**src/rtl/refill_burst_controller.sv**
```systemverilog
// Refill burst controller: one burst request per miss, forwards BURST_LEN words with offsets.
// Optional stall-timeout abort is compiled in when REFILL_TIMEOUT_EN is defined.
module refill_burst_controller #(
    parameter int ADDR_WIDTH     = 16,
    parameter int OFFSET_BITS    = 4,
    parameter int DATA_WIDTH     = 32,
    parameter int TIMEOUT_CYCLES = 255
) (
    input  logic                              clk,
    input  logic                              arst_n,
    input  logic                              i_req_valid,
    input  logic [ADDR_WIDTH-OFFSET_BITS-1:0] i_req_block_addr,
    input  logic [OFFSET_BITS-1:0]            i_req_offset,
    output logic                              o_req_ready,
    output logic [ADDR_WIDTH-1:0]             o_mem_req_addr,
    output logic                              o_mem_req_valid,
    input  logic                              i_mem_req_ready,
    input  logic [DATA_WIDTH-1:0]             i_mem_data,
    input  logic                              i_mem_data_valid,
    output logic                              o_mem_data_ready,
    output logic [DATA_WIDTH-1:0]             o_word_data,
    output logic [OFFSET_BITS-1:0]            o_word_offset,
    output logic                              o_word_valid,
    output logic                              o_word_is_missed,
    input  logic                              i_word_halt,
    output logic                              o_busy,
    output logic                              o_done,
    output logic                              o_error
);
    localparam int BLOCK_W = ADDR_WIDTH - OFFSET_BITS;
    localparam int CNT_W   = OFFSET_BITS + 1;
    localparam logic [CNT_W-1:0] BURST_LEN = CNT_W'(2 ** OFFSET_BITS);
    localparam logic [CNT_W-1:0] LAST_WORD = CNT_W'(2 ** OFFSET_BITS - 1);

`ifdef REFILL_TIMEOUT_EN
    typedef enum logic [2:0] {IDLE, REQ, RECV, DONE, ERROR} state_t;
`else
    typedef enum logic [1:0] {IDLE, REQ, RECV, DONE} state_t;
`endif

    state_t                 state;
    state_t                 state_next;
    logic [BLOCK_W-1:0]     block_addr;
    logic [OFFSET_BITS-1:0] req_offset;
    logic [CNT_W-1:0]       beat_cnt;
    logic [CNT_W-1:0]       word_cnt;
    logic [DATA_WIDTH-1:0]  word_data;
    logic [OFFSET_BITS-1:0] word_offset;
    logic                   word_valid;
    logic                   beat_accept;
    logic                   word_xfer;

`ifdef REFILL_TIMEOUT_EN
    localparam int STALL_W = $clog2(TIMEOUT_CYCLES + 1);
    logic [STALL_W-1:0] stall_cnt;
    logic               progress;
    logic               timeout;

    // Any handshake counts as progress; the abort fires on the cycle the count would reach the limit.
    assign progress = ((state == REQ) & i_mem_req_ready) | beat_accept | word_xfer;
    assign timeout  = ((state == REQ) | (state == RECV)) & ~progress &
                      (stall_cnt == STALL_W'(TIMEOUT_CYCLES - 1));

    always_ff @(posedge clk or negedge arst_n) begin
        if (!arst_n) begin
            stall_cnt <= '0;
        end else if (((state == REQ) | (state == RECV)) & ~progress) begin
            stall_cnt <= stall_cnt + STALL_W'(1);
        end else begin
            stall_cnt <= '0;
        end
    end
`endif

    always_ff @(posedge clk or negedge arst_n) begin
        if (!arst_n) begin
            state <= IDLE;
        end else begin
            state <= state_next;
        end
    end

    always_comb begin
        state_next       = state;
        o_req_ready      = 1'b0;
        o_mem_req_valid  = 1'b0;
        o_mem_data_ready = 1'b0;
        o_done           = 1'b0;
        o_error          = 1'b0;
        beat_accept      = 1'b0;
        word_xfer        = 1'b0;
        case (state)
            IDLE: begin
                o_req_ready = 1'b1;
                if (i_req_valid) state_next = REQ;
            end
            REQ: begin
                o_mem_req_valid = 1'b1;
                if (i_mem_req_ready) state_next = RECV;
`ifdef REFILL_TIMEOUT_EN
                else if (timeout) state_next = ERROR;
`endif
            end
            RECV: begin
                // The output register can take a new beat whenever it is empty or draining this cycle.
                o_mem_data_ready = (~word_valid | ~i_word_halt) & (beat_cnt < BURST_LEN);
                beat_accept      = o_mem_data_ready & i_mem_data_valid;
                word_xfer        = word_valid & ~i_word_halt;
                if (word_xfer && (word_cnt == LAST_WORD)) state_next = DONE;
`ifdef REFILL_TIMEOUT_EN
                else if (timeout) state_next = ERROR;
`endif
            end
            DONE: begin
                o_done     = 1'b1;
                state_next = IDLE;
            end
`ifdef REFILL_TIMEOUT_EN
            ERROR: begin
                o_error    = 1'b1;
                state_next = IDLE;
            end
`endif
            default: state_next = IDLE;
        endcase
    end

    always_ff @(posedge clk or negedge arst_n) begin
        if (!arst_n) begin
            block_addr  <= '0;
            req_offset  <= '0;
            beat_cnt    <= '0;
            word_cnt    <= '0;
            word_data   <= '0;
            word_offset <= '0;
            word_valid  <= 1'b0;
        end else begin
            if ((state == IDLE) && i_req_valid) begin
                block_addr <= i_req_block_addr;
                req_offset <= i_req_offset;
                beat_cnt   <= '0;
                word_cnt   <= '0;
            end
            if (beat_accept) begin
                word_data   <= i_mem_data;
                word_offset <= beat_cnt[OFFSET_BITS-1:0];
                word_valid  <= 1'b1;
                beat_cnt    <= beat_cnt + CNT_W'(1);
            end else if (word_xfer) begin
                word_valid <= 1'b0;
            end
            if (word_xfer) word_cnt <= word_cnt + CNT_W'(1);
`ifdef REFILL_TIMEOUT_EN
            if (timeout) word_valid <= 1'b0;
`endif
        end
    end

    assign o_mem_req_addr   = {block_addr, {OFFSET_BITS{1'b0}}};
    assign o_word_data      = word_data;
    assign o_word_offset    = word_offset;
    assign o_word_valid     = word_valid;
    assign o_word_is_missed = word_valid & (word_offset == req_offset);
    assign o_busy           = (state != IDLE);

endmodule

```
**config.mk**
```make
export PLATFORM = ihp-sg13g2
export DESIGN_NAME = refill_burst_controller
export DESIGN_NICKNAME = d
export VERILOG_FILES = /design/src/rtl/refill_burst_controller.sv
export SDC_FILE = /design/constraint.sdc
export NUM_CORES = 1
export LEC_CHECK = 0
export BUFFER_PORTS_ARGS = -buffer_cell sg13g2_buf_2
export CORE_UTILIZATION = 53
export CTS_CLUSTER_DIAMETER = 150
export DETAILED_ROUTE_END_ITERATION = 8
export GPL_TIMING_DRIVEN = 0
export PLACE_DENSITY = 0.87
export REMOVE_ABC_BUFFERS = 1
export SYNTH_ARGS = -nofsm -noshare
export SYNTH_HDL_FRONTEND = slang
export SYNTH_SLANG_ARGS = --single-unit
```
**constraint.sdc**
```tcl
create_clock -name clk -period 2.6 [get_ports clk]
set_clock_uncertainty 0.1 [all_clocks]
set_input_delay 0.26 -clock clk [delete_from_list [all_inputs] [get_ports clk]]
set_output_delay 0.26 -clock clk [all_outputs]
set_load 0.02 [all_outputs]
```
==> metrics.txt, run 1 <==
# TYPE chip_impl_metric gauge
chip_impl_info{name="status",value="finished with violations"} 1
chip_impl_info{name="violations",value="max-fanout violations"} 1
chip_impl_metric{name="die_area",unit="um^2"} 17300
chip_impl_metric{name="number_of_iterations_in_the_first_detailed_routing_pass",unit=""} 4
chip_impl_metric{name="comb_power_share",unit="%"} 27.9
chip_impl_metric{name="crit_path_max_fanout",unit=""} 8
chip_impl_metric{name="ys.warnings.count",unit=""} 1
chip_impl_info{name="cp-end-kind",value="flop"} 1
chip_impl_metric{name="postCtsResizedCells",unit=""} 0
chip_impl_metric{name="syn_area_per_cell",unit="um^2"} 25.6
chip_impl_metric{name="net-switching-power",unit="mW"} 1.02
chip_impl_metric{name="seq_power_share",unit="%"} 52.8
chip_impl_metric{name="finish.utilization",unit="%"} 73.0
chip_impl_metric{name="fill_cells",unit=""} 387
chip_impl_metric{name="clock.fmax",unit="MHz"} 722
chip_impl_metric{name="p_total",unit="mW"} 4.00
chip_impl_metric{name="timing.final.max_slew_violations",unit=""} 0
chip_impl_metric{name="drcViolationCount",unit=""} 0
chip_impl_info{name="worstSetupStartpointType",value="flop"} 1
chip_impl_info{name="layout_commonest_cell",value="buf_2"} 1
chip_impl_metric{name="global_placement_routability_congestion",unit=""} 0.541
chip_impl_info{name="worstSetupPathType",value="flop to flop"} 1
chip_impl_info{name="top_layer_used",value="Metal4"} 1
chip_impl_metric{name="timing.final.crit_period",unit="ns"} 1.38
chip_impl_metric{name="core_area",unit="um^2"} 9070
chip_impl_metric{name="slew-limit-headroom",unit="%"} 90.4
chip_impl_metric{name="route.detailed.wl_per_inst",unit="um"} 29.2
chip_impl_info{name="clock_tree_from_tritoncts",value="built"} 1
chip_impl_metric{name="first_iter_violations",unit=""} 158
chip_impl_metric{name="clock_power_share",unit="%"} 19.3
chip_impl_info{name="rr_startpoint",value="state[1]"} 1
chip_impl_metric{name="first_global_vias",unit=""} 2108
chip_impl_metric{name="timing.hold.worst_path_depth",unit=""} 2
chip_impl_metric{name="metal4_wirelength",unit="um"} 241
chip_impl_metric{name="layout-drive-gt1-share",unit="%"} 38.3
chip_impl_metric{name="design.final.nets",unit=""} 401
chip_impl_info{name="worstHoldEndpoint",value="block_addr[11]"} 1
chip_impl_info{name="synthTopCellsByArea",value="dfrbpq_1 (65%), mux2_1 (17%), mux2_2 (2.8%), o21ai_1 (2.0%), buf_8 (1.9%)"} 1
chip_impl_info{name="synth_top_cell_by_area",value="dfrbpq_1"} 1
chip_impl_metric{name="power_per_unit_of_standard_cell_area",unit="nW/um^2"} 603
chip_impl_metric{name="synth_top_area_share",unit="%"} 64.5
chip_impl_metric{name="worst-slew-pin-transition",unit="ns"} 0.240
chip_impl_metric{name="count_of_state_elements_after_synthesis",unit=""} 65
chip_impl_metric{name="antenna-diode-count",unit=""} 0
chip_impl_metric{name="final_hold_viol_count",unit=""} 0
chip_impl_metric{name="gr-total-overflow",unit=""} 0
chip_impl_metric{name="drv_fanout",unit=""} 1
chip_impl_metric{name="area_growth_syn_to_layout",unit="%"} 34.3
chip_impl_metric{name="io_pins",unit=""} 114
chip_impl_metric{name="yosys.cell_types.count",unit=""} 29
chip_impl_metric{name="final-setup-viol-count",unit=""} 0
chip_impl_info{name="rsz_0062_raised_after_global_routing",value="no"} 1
chip_impl_metric{name="synth-seq-area-share",unit="%"} 64.5
chip_impl_metric{name="hpwlAfterDp",unit="um"} 7960
chip_impl_metric{name="worst_setup_hold_path_clk_slew",unit="ns"} 0.03
chip_impl_metric{name="route.metal3.wl",unit="um"} 4020
chip_impl_metric{name="floorplan.die.width",unit="um"} 131
chip_impl_metric{name="track_usage",unit="%"} 8.17
chip_impl_metric{name="clock_path_buffers",unit=""} 2
chip_impl_info{name="hold_start",value="i_req_block_addr[11]"} 1
chip_impl_info{name="hp_class",value="primary input to flop"} 1
chip_impl_metric{name="power.ir.vdd_worst",unit="V"} 0.00301
chip_impl_metric{name="portBuffers",unit=""} 108
chip_impl_metric{name="ant_nets",unit=""} 0
chip_impl_metric{name="fin_setup_tns",unit="ns"} 0
chip_impl_metric{name="initial_utilization",unit="%"} 54.4
chip_impl_metric{name="switching_share",unit="%"} 25.4
chip_impl_metric{name="clk_latency",unit="ns"} 0.33
chip_impl_info{name="cts.root.buffer_cell",value="buf_4"} 1
chip_impl_metric{name="num_rows",unit=""} 25
chip_impl_metric{name="regToRegSetupSlack",unit="ns"} 1.22
chip_impl_metric{name="ff2ff_path_depth",unit=""} 5
chip_impl_metric{name="synth.cell_area",unit="um^2"} 4930
chip_impl_info{name="terminus_of_the_critical_flop_to_flop_path",value="o_word_data[8]"} 1
chip_impl_metric{name="wl_on_metal2",unit="um"} 6260
chip_impl_metric{name="total_cts_buffers",unit=""} 17
chip_impl_metric{name="timing.critical_path.required",unit="ns"} 2.71
chip_impl_metric{name="vias",unit=""} 1993
chip_impl_info{name="commonest_cells_after_routing_fill_and_taps_aside",value="buf_2 (108), dfrbpq_1 (65), mux2_1 (47), buf_1 (21), inv_1 (19)"} 1
chip_impl_metric{name="grt_antenna_before_repair",unit=""} 0
chip_impl_metric{name="count_of_h_tree_levels_built_during_cts",unit=""} 4
chip_impl_metric{name="cp.arrival",unit="ns"} 1.49
chip_impl_metric{name="intPower",unit="mW"} 2.98
chip_impl_metric{name="final_min_period_over_clock_period",unit="%"} 53.2
chip_impl_metric{name="max-cap-violations",unit=""} 0
chip_impl_metric{name="grt_start_max_net_pins",unit=""} 17
chip_impl_metric{name="drt-vias-per-instance",unit=""} 5.54
chip_impl_metric{name="clkSinkCount",unit=""} 65
chip_impl_metric{name="count_of_inserted_tapcells",unit=""} 0
chip_impl_metric{name="cellLeakagePower",unit="nW"} 206
chip_impl_metric{name="die_h",unit="um"} 131
chip_impl_metric{name="wire_length_of_the_first_global_routing_pass",unit="um"} 15200
chip_impl_metric{name="post_synth_inst_count",unit=""} 193
chip_impl_metric{name="detail_route.wirelength",unit="um"} 10500
-- power by group through the flow --
stage	Clock, mW	Combinational (mW)	Sequential [mW]
5_1_grt	0.831	1.19	2.14
4_1_cts	0.781	1.11	2.11
2_1_floorplan	0	0.457	2.29
3_5_place_dp	0	1.10	2.12
3_3_place_gp	0	1.07	2.10
6_report	0.770	1.12	2.11
-- cells in the mapped netlist (all sizes together) --
master	instances
nand3	5
and2	3
nor4	1
a21oi	5
xnor2	1
dfrbpq	65
nand3b	1
inv	4
xor2	3
a22oi	1
nor2b	3
nor2	6
a21o	3
or4	1
nand2b	3
nand2	7
buf	11
o21ai	11
nor3	3
mux2	54
tielo	1
or3	1
-- state kept, by name, summed over array words and instances, names as in the netlist --
register,flops
o_word_data,32
block_addr,12
beat_cnt,5
word_cnt,5
o_word_offset,4
req_offset,4
state,2
o_word_valid,1
-- cell type report --
class                      count  area [um^2]  area share, %
timing repair buffer         142         1340           20.3
sequential                    65         3180           48.1
clock buffer                  17          392           5.91
multi-input combinational    112         1570           23.6
tie                            5         36.3          0.548
inverter                       4         21.8          0.329
clock inverter                15         81.6           1.23
-- worst max-delay path, stage by stage, from the launching register on --
cell and delay, ns:
dfrbpq_1 0.25, nand3b_1 0.17, nor2_2 0.11, buf_1 0.15, buf_1 0.25, mux2_2 0.24
-- metal layers --
metal,track usage [%],up-vias
Metal5,0,-
Metal4,0,0
Metal3,11.6,32
Metal2,22.5,919
Metal1,-,1042
-- kinds of logic after synthesis --
family	after synthesis	synth area share [%]
xor gates and xnor gates	4	1.18
buffers and inverters	15	3.57
AOI/OAI and AO/OA	20	3.93
muxes	54	20.1
and+or+nand+nor	34	6.51
other	1	0.147
DFF	65	64.5
-- through the flow --
stage / worst slack, ns / instance area, um^2 / std cells / hold slack, ns
3_3_place_gp: 0.641 / 5790 / 294 / 0.178
5_1_grt: 1.11 / 6630 / 360 / -0.00202
4_1_cts: 1.22 / 6410 / 347 / 0.00841
2_1_floorplan: 0.959 / 4810 / 186 / 0.162
6_report: 1.22 / 6630 / 360 / 0.0238
3_5_place_dp: 1.15 / 5940 / 315 / 0.193
-- repair_timing --
action                                 in CTS  in global routing
setup buffers                               0                  0
hold buffers                                0                 13
endpoints found under the hold margin       0                 13
-- worst max-delay path by stage --
| stage | start | end |
|---|---|---|
| after floorplan | state[1] | beat_cnt[1] |
| after global placement | i_word_halt | beat_cnt[1] |
| after detailed placement | i_word_halt | o_word_data[8] |
| after CTS | state[1] | o_word_data[8] |
| after global routing | state[1] | o_word_data[9] |
| final | state[1] | o_word_data[8] |
No activity file was read; power rests on OpenSTA's default activity.
==> run 2, diff against run 1 <==
Settings changed: CORE_UTILIZATION 53 to 49, PLACE_DENSITY 0.87 to 0.81.
Clock period 2.6 ns to 1.45 ns, I/O delays scaled along.
==> run 2 against run 1 <==
Effect of this change: the run still ends with max-fanout violations unresolved; sequential power rose by 80%; final area rose by 9.6%; setup slack got worse by 1.2 ns; clock power rose by 78%; wire length rose by 3.1%; global-route usage rose by 0.26 points; non-clock buffer count rose by 37; core utilization rose by 1.0 points; critical endpoint is now beat_cnt[1]; die area rose by 6.0%; sequential share of layout area fell by 4.2 points; final cell count rose by 10%; combinational power rose by 84%.
==> metrics.txt, run 2 (synthesis results as in run 1) <==
# TYPE chip_impl_metric gauge
chip_impl_metric{name="design.final.nets",unit=""} 438
chip_impl_metric{name="area_growth_syn_to_layout",unit="%"} 47.3
chip_impl_info{name="worstSetupPathType",value="primary input to flop"} 1
chip_impl_metric{name="first_iter_violations",unit=""} 137
chip_impl_metric{name="clk_latency",unit="ns"} 0.32
chip_impl_metric{name="clkSinkCount",unit=""} 65
chip_impl_metric{name="max-cap-violations",unit=""} 0
chip_impl_metric{name="largest_reg_flops",unit=""} 32
chip_impl_metric{name="num_rows",unit=""} 26
chip_impl_metric{name="crit_path_max_fanout",unit=""} 8
chip_impl_metric{name="vias",unit=""} 2072
chip_impl_metric{name="worst-slew-pin-transition",unit="ns"} 0.244
chip_impl_metric{name="timing.critical_path.required",unit="ns"} 1.55
chip_impl_metric{name="first_global_vias",unit=""} 2289
chip_impl_info{name="cp-end-kind",value="flop"} 1
chip_impl_metric{name="slew-limit-headroom",unit="%"} 90.3
chip_impl_metric{name="regArea",unit="um^2"} 3190
chip_impl_info{name="hp_class",value="primary input to async pin"} 1
chip_impl_metric{name="count_of_inserted_tapcells",unit=""} 0
chip_impl_info{name="commonest_cells_after_routing_fill_and_taps_aside",value="buf_2 (108), dfrbpq_1 (63), dlygate4sd3_1 (51), mux2_1 (47), inv_1 (19)"} 1
chip_impl_metric{name="number_of_iterations_in_the_first_detailed_routing_pass",unit=""} 4
chip_impl_metric{name="total_cts_buffers",unit=""} 17
chip_impl_metric{name="fill_cells",unit=""} 392
chip_impl_metric{name="initial_utilization",unit="%"} 50.3
chip_impl_metric{name="postLayoutCellArea",unit="um^2"} 7260
chip_impl_metric{name="p_total",unit="mW"} 7.22
chip_impl_info{name="status",value="finished with violations"} 1
chip_impl_metric{name="route.detailed.wl_per_inst",unit="um"} 27.3
chip_impl_metric{name="drt-vias-per-instance",unit=""} 5.22
chip_impl_metric{name="timing.final.max_slew_violations",unit=""} 0
chip_impl_metric{name="final-setup-viol-count",unit=""} 0
chip_impl_info{name="layout_commonest_cell",value="buf_2"} 1
chip_impl_metric{name="track_usage",unit="%"} 8.43
chip_impl_info{name="clock_tree_from_tritoncts",value="built"} 1
chip_impl_metric{name="route.metal3.wl",unit="um"} 4280
chip_impl_metric{name="antenna-diode-count",unit=""} 0
chip_impl_metric{name="final_min_period_over_clock_period",unit="%"} 95.7
chip_impl_metric{name="gr-total-overflow",unit=""} 0
chip_impl_metric{name="grt_antenna_before_repair",unit=""} 0
chip_impl_info{name="worstSetupStartpointType",value="primary input"} 1
chip_impl_metric{name="clock.fmax",unit="MHz"} 721
chip_impl_metric{name="die_area",unit="um^2"} 18300
chip_impl_info{name="cts.root.buffer_cell",value="buf_4"} 1
chip_impl_metric{name="timing.final.crit_period",unit="ns"} 1.39
chip_impl_metric{name="detailed_place.area",unit="um^2"} 5930
chip_impl_metric{name="detail_route.wirelength",unit="um"} 10900
chip_impl_metric{name="floorplan.die.width",unit="um"} 135
chip_impl_metric{name="metal4_wirelength",unit="um"} 114
chip_impl_metric{name="io_pins",unit=""} 114
chip_impl_info{name="rsz_0062_raised_after_global_routing",value="no"} 1
chip_impl_metric{name="drcViolationCount",unit=""} 0
chip_impl_metric{name="count_of_h_tree_levels_built_during_cts",unit=""} 4
chip_impl_metric{name="drv_fanout",unit=""} 1
chip_impl_metric{name="power_per_unit_of_standard_cell_area",unit="nW/um^2"} 994
chip_impl_metric{name="die_h",unit="um"} 135
chip_impl_metric{name="multiInputGateArea",unit="um^2"} 1570
chip_impl_metric{name="cp.arrival",unit="ns"} 1.49
chip_impl_info{name="violations",value="max-fanout violations"} 1
chip_impl_metric{name="grt_start_max_net_pins",unit=""} 17
chip_impl_metric{name="power.ir.vdd_worst",unit="V"} 0.00988
chip_impl_metric{name="final_hold_viol_count",unit=""} 0
chip_impl_metric{name="cellLeakagePower",unit="nW"} 230
chip_impl_metric{name="core_area",unit="um^2"} 9810
chip_impl_metric{name="clock_path_buffers",unit=""} 2
chip_impl_metric{name="hpwlAfterDp",unit="um"} 7700
chip_impl_metric{name="global_placement_routability_congestion",unit=""} 0.518
chip_impl_metric{name="ant_nets",unit=""} 0
chip_impl_metric{name="wl_on_metal2",unit="um"} 6460
chip_impl_metric{name="wire_length_of_the_first_global_routing_pass",unit="um"} 16600
chip_impl_metric{name="portBuffers",unit=""} 108
chip_impl_metric{name="worst_setup_hold_path_clk_slew",unit="ns"} 0.03
chip_impl_metric{name="layout-drive-gt1-share",unit="%"} 36.0
[run 2: final timing paths]
check	start	to	slack, ns	cells past startpoint
max	i_word_halt	beat_cnt[1]	0.06	9
min	arst_n	o_word_data[2]	0.07	2
max reg2reg	o_word_valid	beat_cnt[1]	0.10	7
min reg2reg	beat_cnt[4]	beat_cnt[4]	0.19	2
max in group asynchronous	arst_n	block_addr[6]	0.58	4
min in group clk	i_mem_data_valid	o_word_valid	0.09	5
[run 2: routing by layer]
metal | vias up | share of wire (%) | GRT usage, %
Metal3 | 20 | 39 | 11.9
Metal2 | 931 | 60 | 23.2
Metal4 | 0 | 1.1 | 0
Metal1 | 1121 | - | -
Metal5 | - | 0 | 0
[run 2: per-stage QoR]
step	utilization, %	worst slack (ns)	TNS (ns)	hold WS (ns)	std cells
3_5_place_dp	60.4	-0.411	-2.56	0.185	313
4_1_cts	74.0	0.0676	0	0.0731	397
3_3_place_gp	59.0	-0.506	-16.18	0.177	294
2_1_floorplan	-	-0.191	-3.82	0.142	186
6_report	74.0	0.0625	0	0.0691	397
5_1_grt	74.0	0.0125	0	0.0872	397
[run 2: report_power, final]
part           internal [mW]  switching (mW)  total [mW]
clock network          0.860           0.510        1.37
logic                   1.08           0.988        2.06
registers               3.48           0.305        3.79
total                   5.42            1.80        7.22
[run 2: worst max-delay path, cell delays in order]
cell,delay [ns]
dlygate4sd3_1,0.36
buf_2,0.09
a21o_1,0.16
nor2_2,0.07
buf_4,0.12
buf_4,0.13
buf_4,0.14
mux2_2,0.19
a21oi_1,0.07
[run 2: what timing repair did]
item,CTS,global route
setup buffers,2,0
hold endpoints to repair,51,0
setup endpoints to repair,14,1
resized for setup,6,2
hold buffers,51,0
pin swaps,2,1
[run 2: layout make-up]
type                    count  share of cell area [%]
flip-flops and latches     65                    43.9
repair buffers            179                    27.2
multi-input cells         112                    21.6
clock buffers              17                    5.39
clock inverters            15                    1.12
tie cells                   5                   0.500
inverters                   4                   0.300
==> run 3, diff against run 2 <==
Settings changed: CORE_UTILIZATION 49 to 45, HOLD_SLACK_MARGIN set to 0.02, PLACE_DENSITY 0.81 to 0.78.
Clock period 1.45 ns to 1.2 ns, I/O delays scaled along.
==> run 3 against run 2 <==
Effect of this change: the run ends with max-fanout violations, negative setup slack unresolved; wire length up 4.4%; global-route usage shrank 0.32 points; final cell count up 3.5%; critical endpoint unchanged; largest cell class unchanged; largest power group unchanged; highest routed layer unchanged.
==> metrics.txt, run 3 (synthesis results as in run 1) <==
# TYPE chip_impl_metric gauge
chip_impl_metric{name="global_placement_routability_congestion",unit=""} 0.536
chip_impl_metric{name="clock.fmax",unit="MHz"} 830
chip_impl_info{name="rsz_0062_raised_after_global_routing",value="yes"} 1
chip_impl_metric{name="largest_reg_flops",unit=""} 32
chip_impl_info{name="worstSetupStartpointType",value="flop"} 1
chip_impl_metric{name="hpwlAfterDp",unit="um"} 7510
chip_impl_metric{name="regToRegSetupSlack",unit="ns"} -0.004
chip_impl_metric{name="drcViolationCount",unit=""} 0
chip_impl_metric{name="portBuffers",unit=""} 108
chip_impl_metric{name="route.detailed.wl_per_inst",unit="um"} 27.6
chip_impl_metric{name="gr-usage-metal2",unit="%"} 21.4
chip_impl_metric{name="drv_fanout",unit=""} 1
chip_impl_info{name="status",value="finished with violations"} 1
chip_impl_metric{name="count_of_h_tree_levels_built_during_cts",unit=""} 4
chip_impl_info{name="top_usage_layer",value="Metal2"} 1
chip_impl_metric{name="timing.critical_path.required",unit="ns"} 1.31
chip_impl_info{name="layout_commonest_cell",value="buf_2"} 1
chip_impl_info{name="clock_tree_from_tritoncts",value="built"} 1
chip_impl_metric{name="setup_ws",unit="ns"} -0.00416
chip_impl_info{name="worst_path_max_delay_cell",value="dfrbpq_2"} 1
chip_impl_metric{name="intPower",unit="mW"} 6.66
chip_impl_metric{name="switching_share",unit="%"} 25.2
chip_impl_metric{name="timing.final.max_slew_violations",unit=""} 0
chip_impl_metric{name="layout-drive-gt1-share",unit="%"} 38.4
chip_impl_metric{name="worst-path-buf-inv",unit=""} 2
chip_impl_metric{name="cellLeakagePower",unit="nW"} 263
chip_impl_info{name="hp_class",value="primary input to flop"} 1
chip_impl_metric{name="antenna-diode-count",unit=""} 0
chip_impl_info{name="crit_top_cell",value="buf_8"} 1
chip_impl_metric{name="worst-slew-pin-transition",unit="ns"} 0.239
chip_impl_metric{name="count_of_inserted_tapcells",unit=""} 0
chip_impl_info{name="commonest_cells_after_routing_fill_and_taps_aside",value="buf_2 (110), dfrbpq_1 (58), dlygate4sd3_1 (50), mux2_1 (47), buf_1 (26)"} 1
chip_impl_info{name="critPathTopFamily",value="simple AND/OR/NAND/NOR gates"} 1
chip_impl_metric{name="timing.final.crit_period",unit="ns"} 1.20
chip_impl_info{name="worstSetupPathType",value="flop to flop"} 1
chip_impl_metric{name="seq_power_share",unit="%"} 51.2
chip_impl_metric{name="number_of_iterations_in_the_first_detailed_routing_pass",unit=""} 4
chip_impl_metric{name="max-cap-violations",unit=""} 0
chip_impl_metric{name="p_total",unit="mW"} 8.90
chip_impl_metric{name="detail_route.wirelength",unit="um"} 11300
chip_impl_metric{name="final-setup-viol-count",unit=""} 1
chip_impl_metric{name="first_iter_violations",unit=""} 134
chip_impl_metric{name="fill_cells",unit=""} 481
chip_impl_metric{name="use_metal3",unit="%"} 12.2
chip_impl_metric{name="total_cts_buffers",unit=""} 17
chip_impl_metric{name="metal4_capacity_usage_during_global_routing",unit="%"} 0
chip_impl_metric{name="cp.arrival",unit="ns"} 1.31
chip_impl_metric{name="slowest_delay",unit="ns"} 0.20
chip_impl_metric{name="track_usage",unit="%"} 8.12
chip_impl_metric{name="finish.utilization",unit="%"} 70.3
chip_impl_metric{name="initial_utilization",unit="%"} 46.4
chip_impl_metric{name="num_rows",unit=""} 27
chip_impl_metric{name="drt-vias-per-instance",unit=""} 5.30
chip_impl_metric{name="wire_length_of_the_first_global_routing_pass",unit="um"} 17200
chip_impl_metric{name="clkSinkCount",unit=""} 65
chip_impl_metric{name="power_per_unit_of_standard_cell_area",unit="nW/um^2"} 1190
chip_impl_metric{name="fin_setup_tns",unit="ns"} -0.00416
chip_impl_metric{name="io_pins",unit=""} 114
chip_impl_metric{name="post_placement_worst_setup_slack",unit="ns"} -0.295
chip_impl_metric{name="first_global_vias",unit=""} 2347
chip_impl_metric{name="comb_power_share",unit="%"} 30.0
chip_impl_metric{name="clock_path_buffers",unit=""} 2
chip_impl_metric{name="vias",unit=""} 2179
chip_impl_metric{name="final_min_period_over_clock_period",unit="%"} 100
chip_impl_metric{name="design.final.nets",unit=""} 452
chip_impl_metric{name="final_hold_viol_count",unit=""} 0
chip_impl_metric{name="floorplan.die.width",unit="um"} 140
chip_impl_metric{name="grt_start_max_net_pins",unit=""} 17
chip_impl_metric{name="net-switching-power",unit="mW"} 2.24
chip_impl_metric{name="grt_antenna_before_repair",unit=""} 0
chip_impl_metric{name="clk_latency",unit="ns"} 0.33
chip_impl_metric{name="die_area",unit="um^2"} 19500
chip_impl_info{name="cts.root.buffer_cell",value="buf_4"} 1
chip_impl_metric{name="area_growth_syn_to_layout",unit="%"} 51.5
chip_impl_metric{name="gr-total-overflow",unit=""} 0
chip_impl_metric{name="clock_power_share",unit="%"} 18.8
chip_impl_metric{name="die_h",unit="um"} 140
chip_impl_info{name="cp-end-kind",value="flop"} 1
chip_impl_info{name="path_cells",value="nand3b_1, nor2_2, buf_8, buf_8, mux2_2, a21oi_2"} 1
chip_impl_info{name="violations",value="max-fanout violations, negative setup slack"} 1
chip_impl_metric{name="worst_setup_hold_path_clk_slew",unit="ns"} 0.03
chip_impl_metric{name="power.ir.vdd_worst",unit="V"} 0.00773
chip_impl_metric{name="crit_path_max_fanout",unit=""} 8
chip_impl_metric{name="ant_nets",unit=""} 0
chip_impl_metric{name="slew-limit-headroom",unit="%"} 90.5
chip_impl_metric{name="core_area",unit="um^2"} 10600
run 3: cell count changes in the layout (fill, tap and decap cells not counted), moves of 2 or more:
cell | before | now
dfrbpq_2 | 2 | 7
dfrbpq_1 | 63 | 58
buf_4 | 4 | 2
buf_1 | 17 | 26
buf_2 | 108 | 110
buf_8 | 16 | 21
run 3: layer usage:
metal	part of all wire [%]	routed length, um
Metal4	1.2	140
Metal5	0	0
Metal2	57	6470
Metal3	42	4730
run 3: metrics by stage:
| stage | instances | hold slack, ns | area, um^2 |
|---|---|---|---|
| 6_report | 411 | 0.0887 | 7470 |
| 5_1_grt | 411 | 0.113 | 7470 |
| 4_1_cts | 401 | 0.0922 | 7330 |
| 3_5_place_dp | 314 | 0.178 | 5930 |
| 3_3_place_gp | 294 | 0.179 | 5790 |
| 2_1_floorplan | 186 | 0.117 | 4810 |
run 3: power groups by stage:
stage               combinational [mW]  sequential, mW  clock [mW]
floorplan                        0.991            4.96           0
global placement                  2.33            4.55           0
detailed placement                2.37            4.57           0
CTS                               2.54            4.56        1.71
global route                      2.87            4.64        1.80
finish                            2.67            4.55        1.68
run 3: worst min-delay path, cell delays in order:
cell           delay, ns
dlygate4sd2_1       0.21
o21ai_1             0.09
nand2b_1            0.04
run 3: layout make-up:
| type | count | area, um^2 | share of cell area (%) |
|---|---|---|---|
| clock inverters | 15 | 81.6 | 1.09 |
| tie cells | 5 | 36.3 | 0.486 |
| flip-flops and latches | 65 | 3200 | 42.8 |
| inverters | 4 | 21.8 | 0.291 |
| repair buffers | 193 | 2150 | 28.8 |
| clock buffers | 17 | 392 | 5.25 |
| multi-input cells | 112 | 1590 | 21.3 |
run 3: worst paths after layout:
path / startpoint / end / cells past startpoint
setup / recovery: state[0] / beat_cnt[1] / 6
hold / removal: i_word_halt / o_word_valid / 3
setup reg to reg: state[0] / beat_cnt[1] / 6
hold reg to reg: beat_cnt[4] / beat_cnt[4] / 2
max in group asynchronous: arst_n / o_word_data[13] / 4
min in group asynchronous: arst_n / block_addr[7] / 3
run 3: what timing repair did:
action | CTS | global route
hold buffers | 51 | 0
endpoints found under the hold margin | 51 | 0
pin swaps | 2 | 5
setup endpoints to repair | 44 | 43
gates cloned | 0 | 0
setup buffers | 4 | 13
resized for setup | 17 | 15
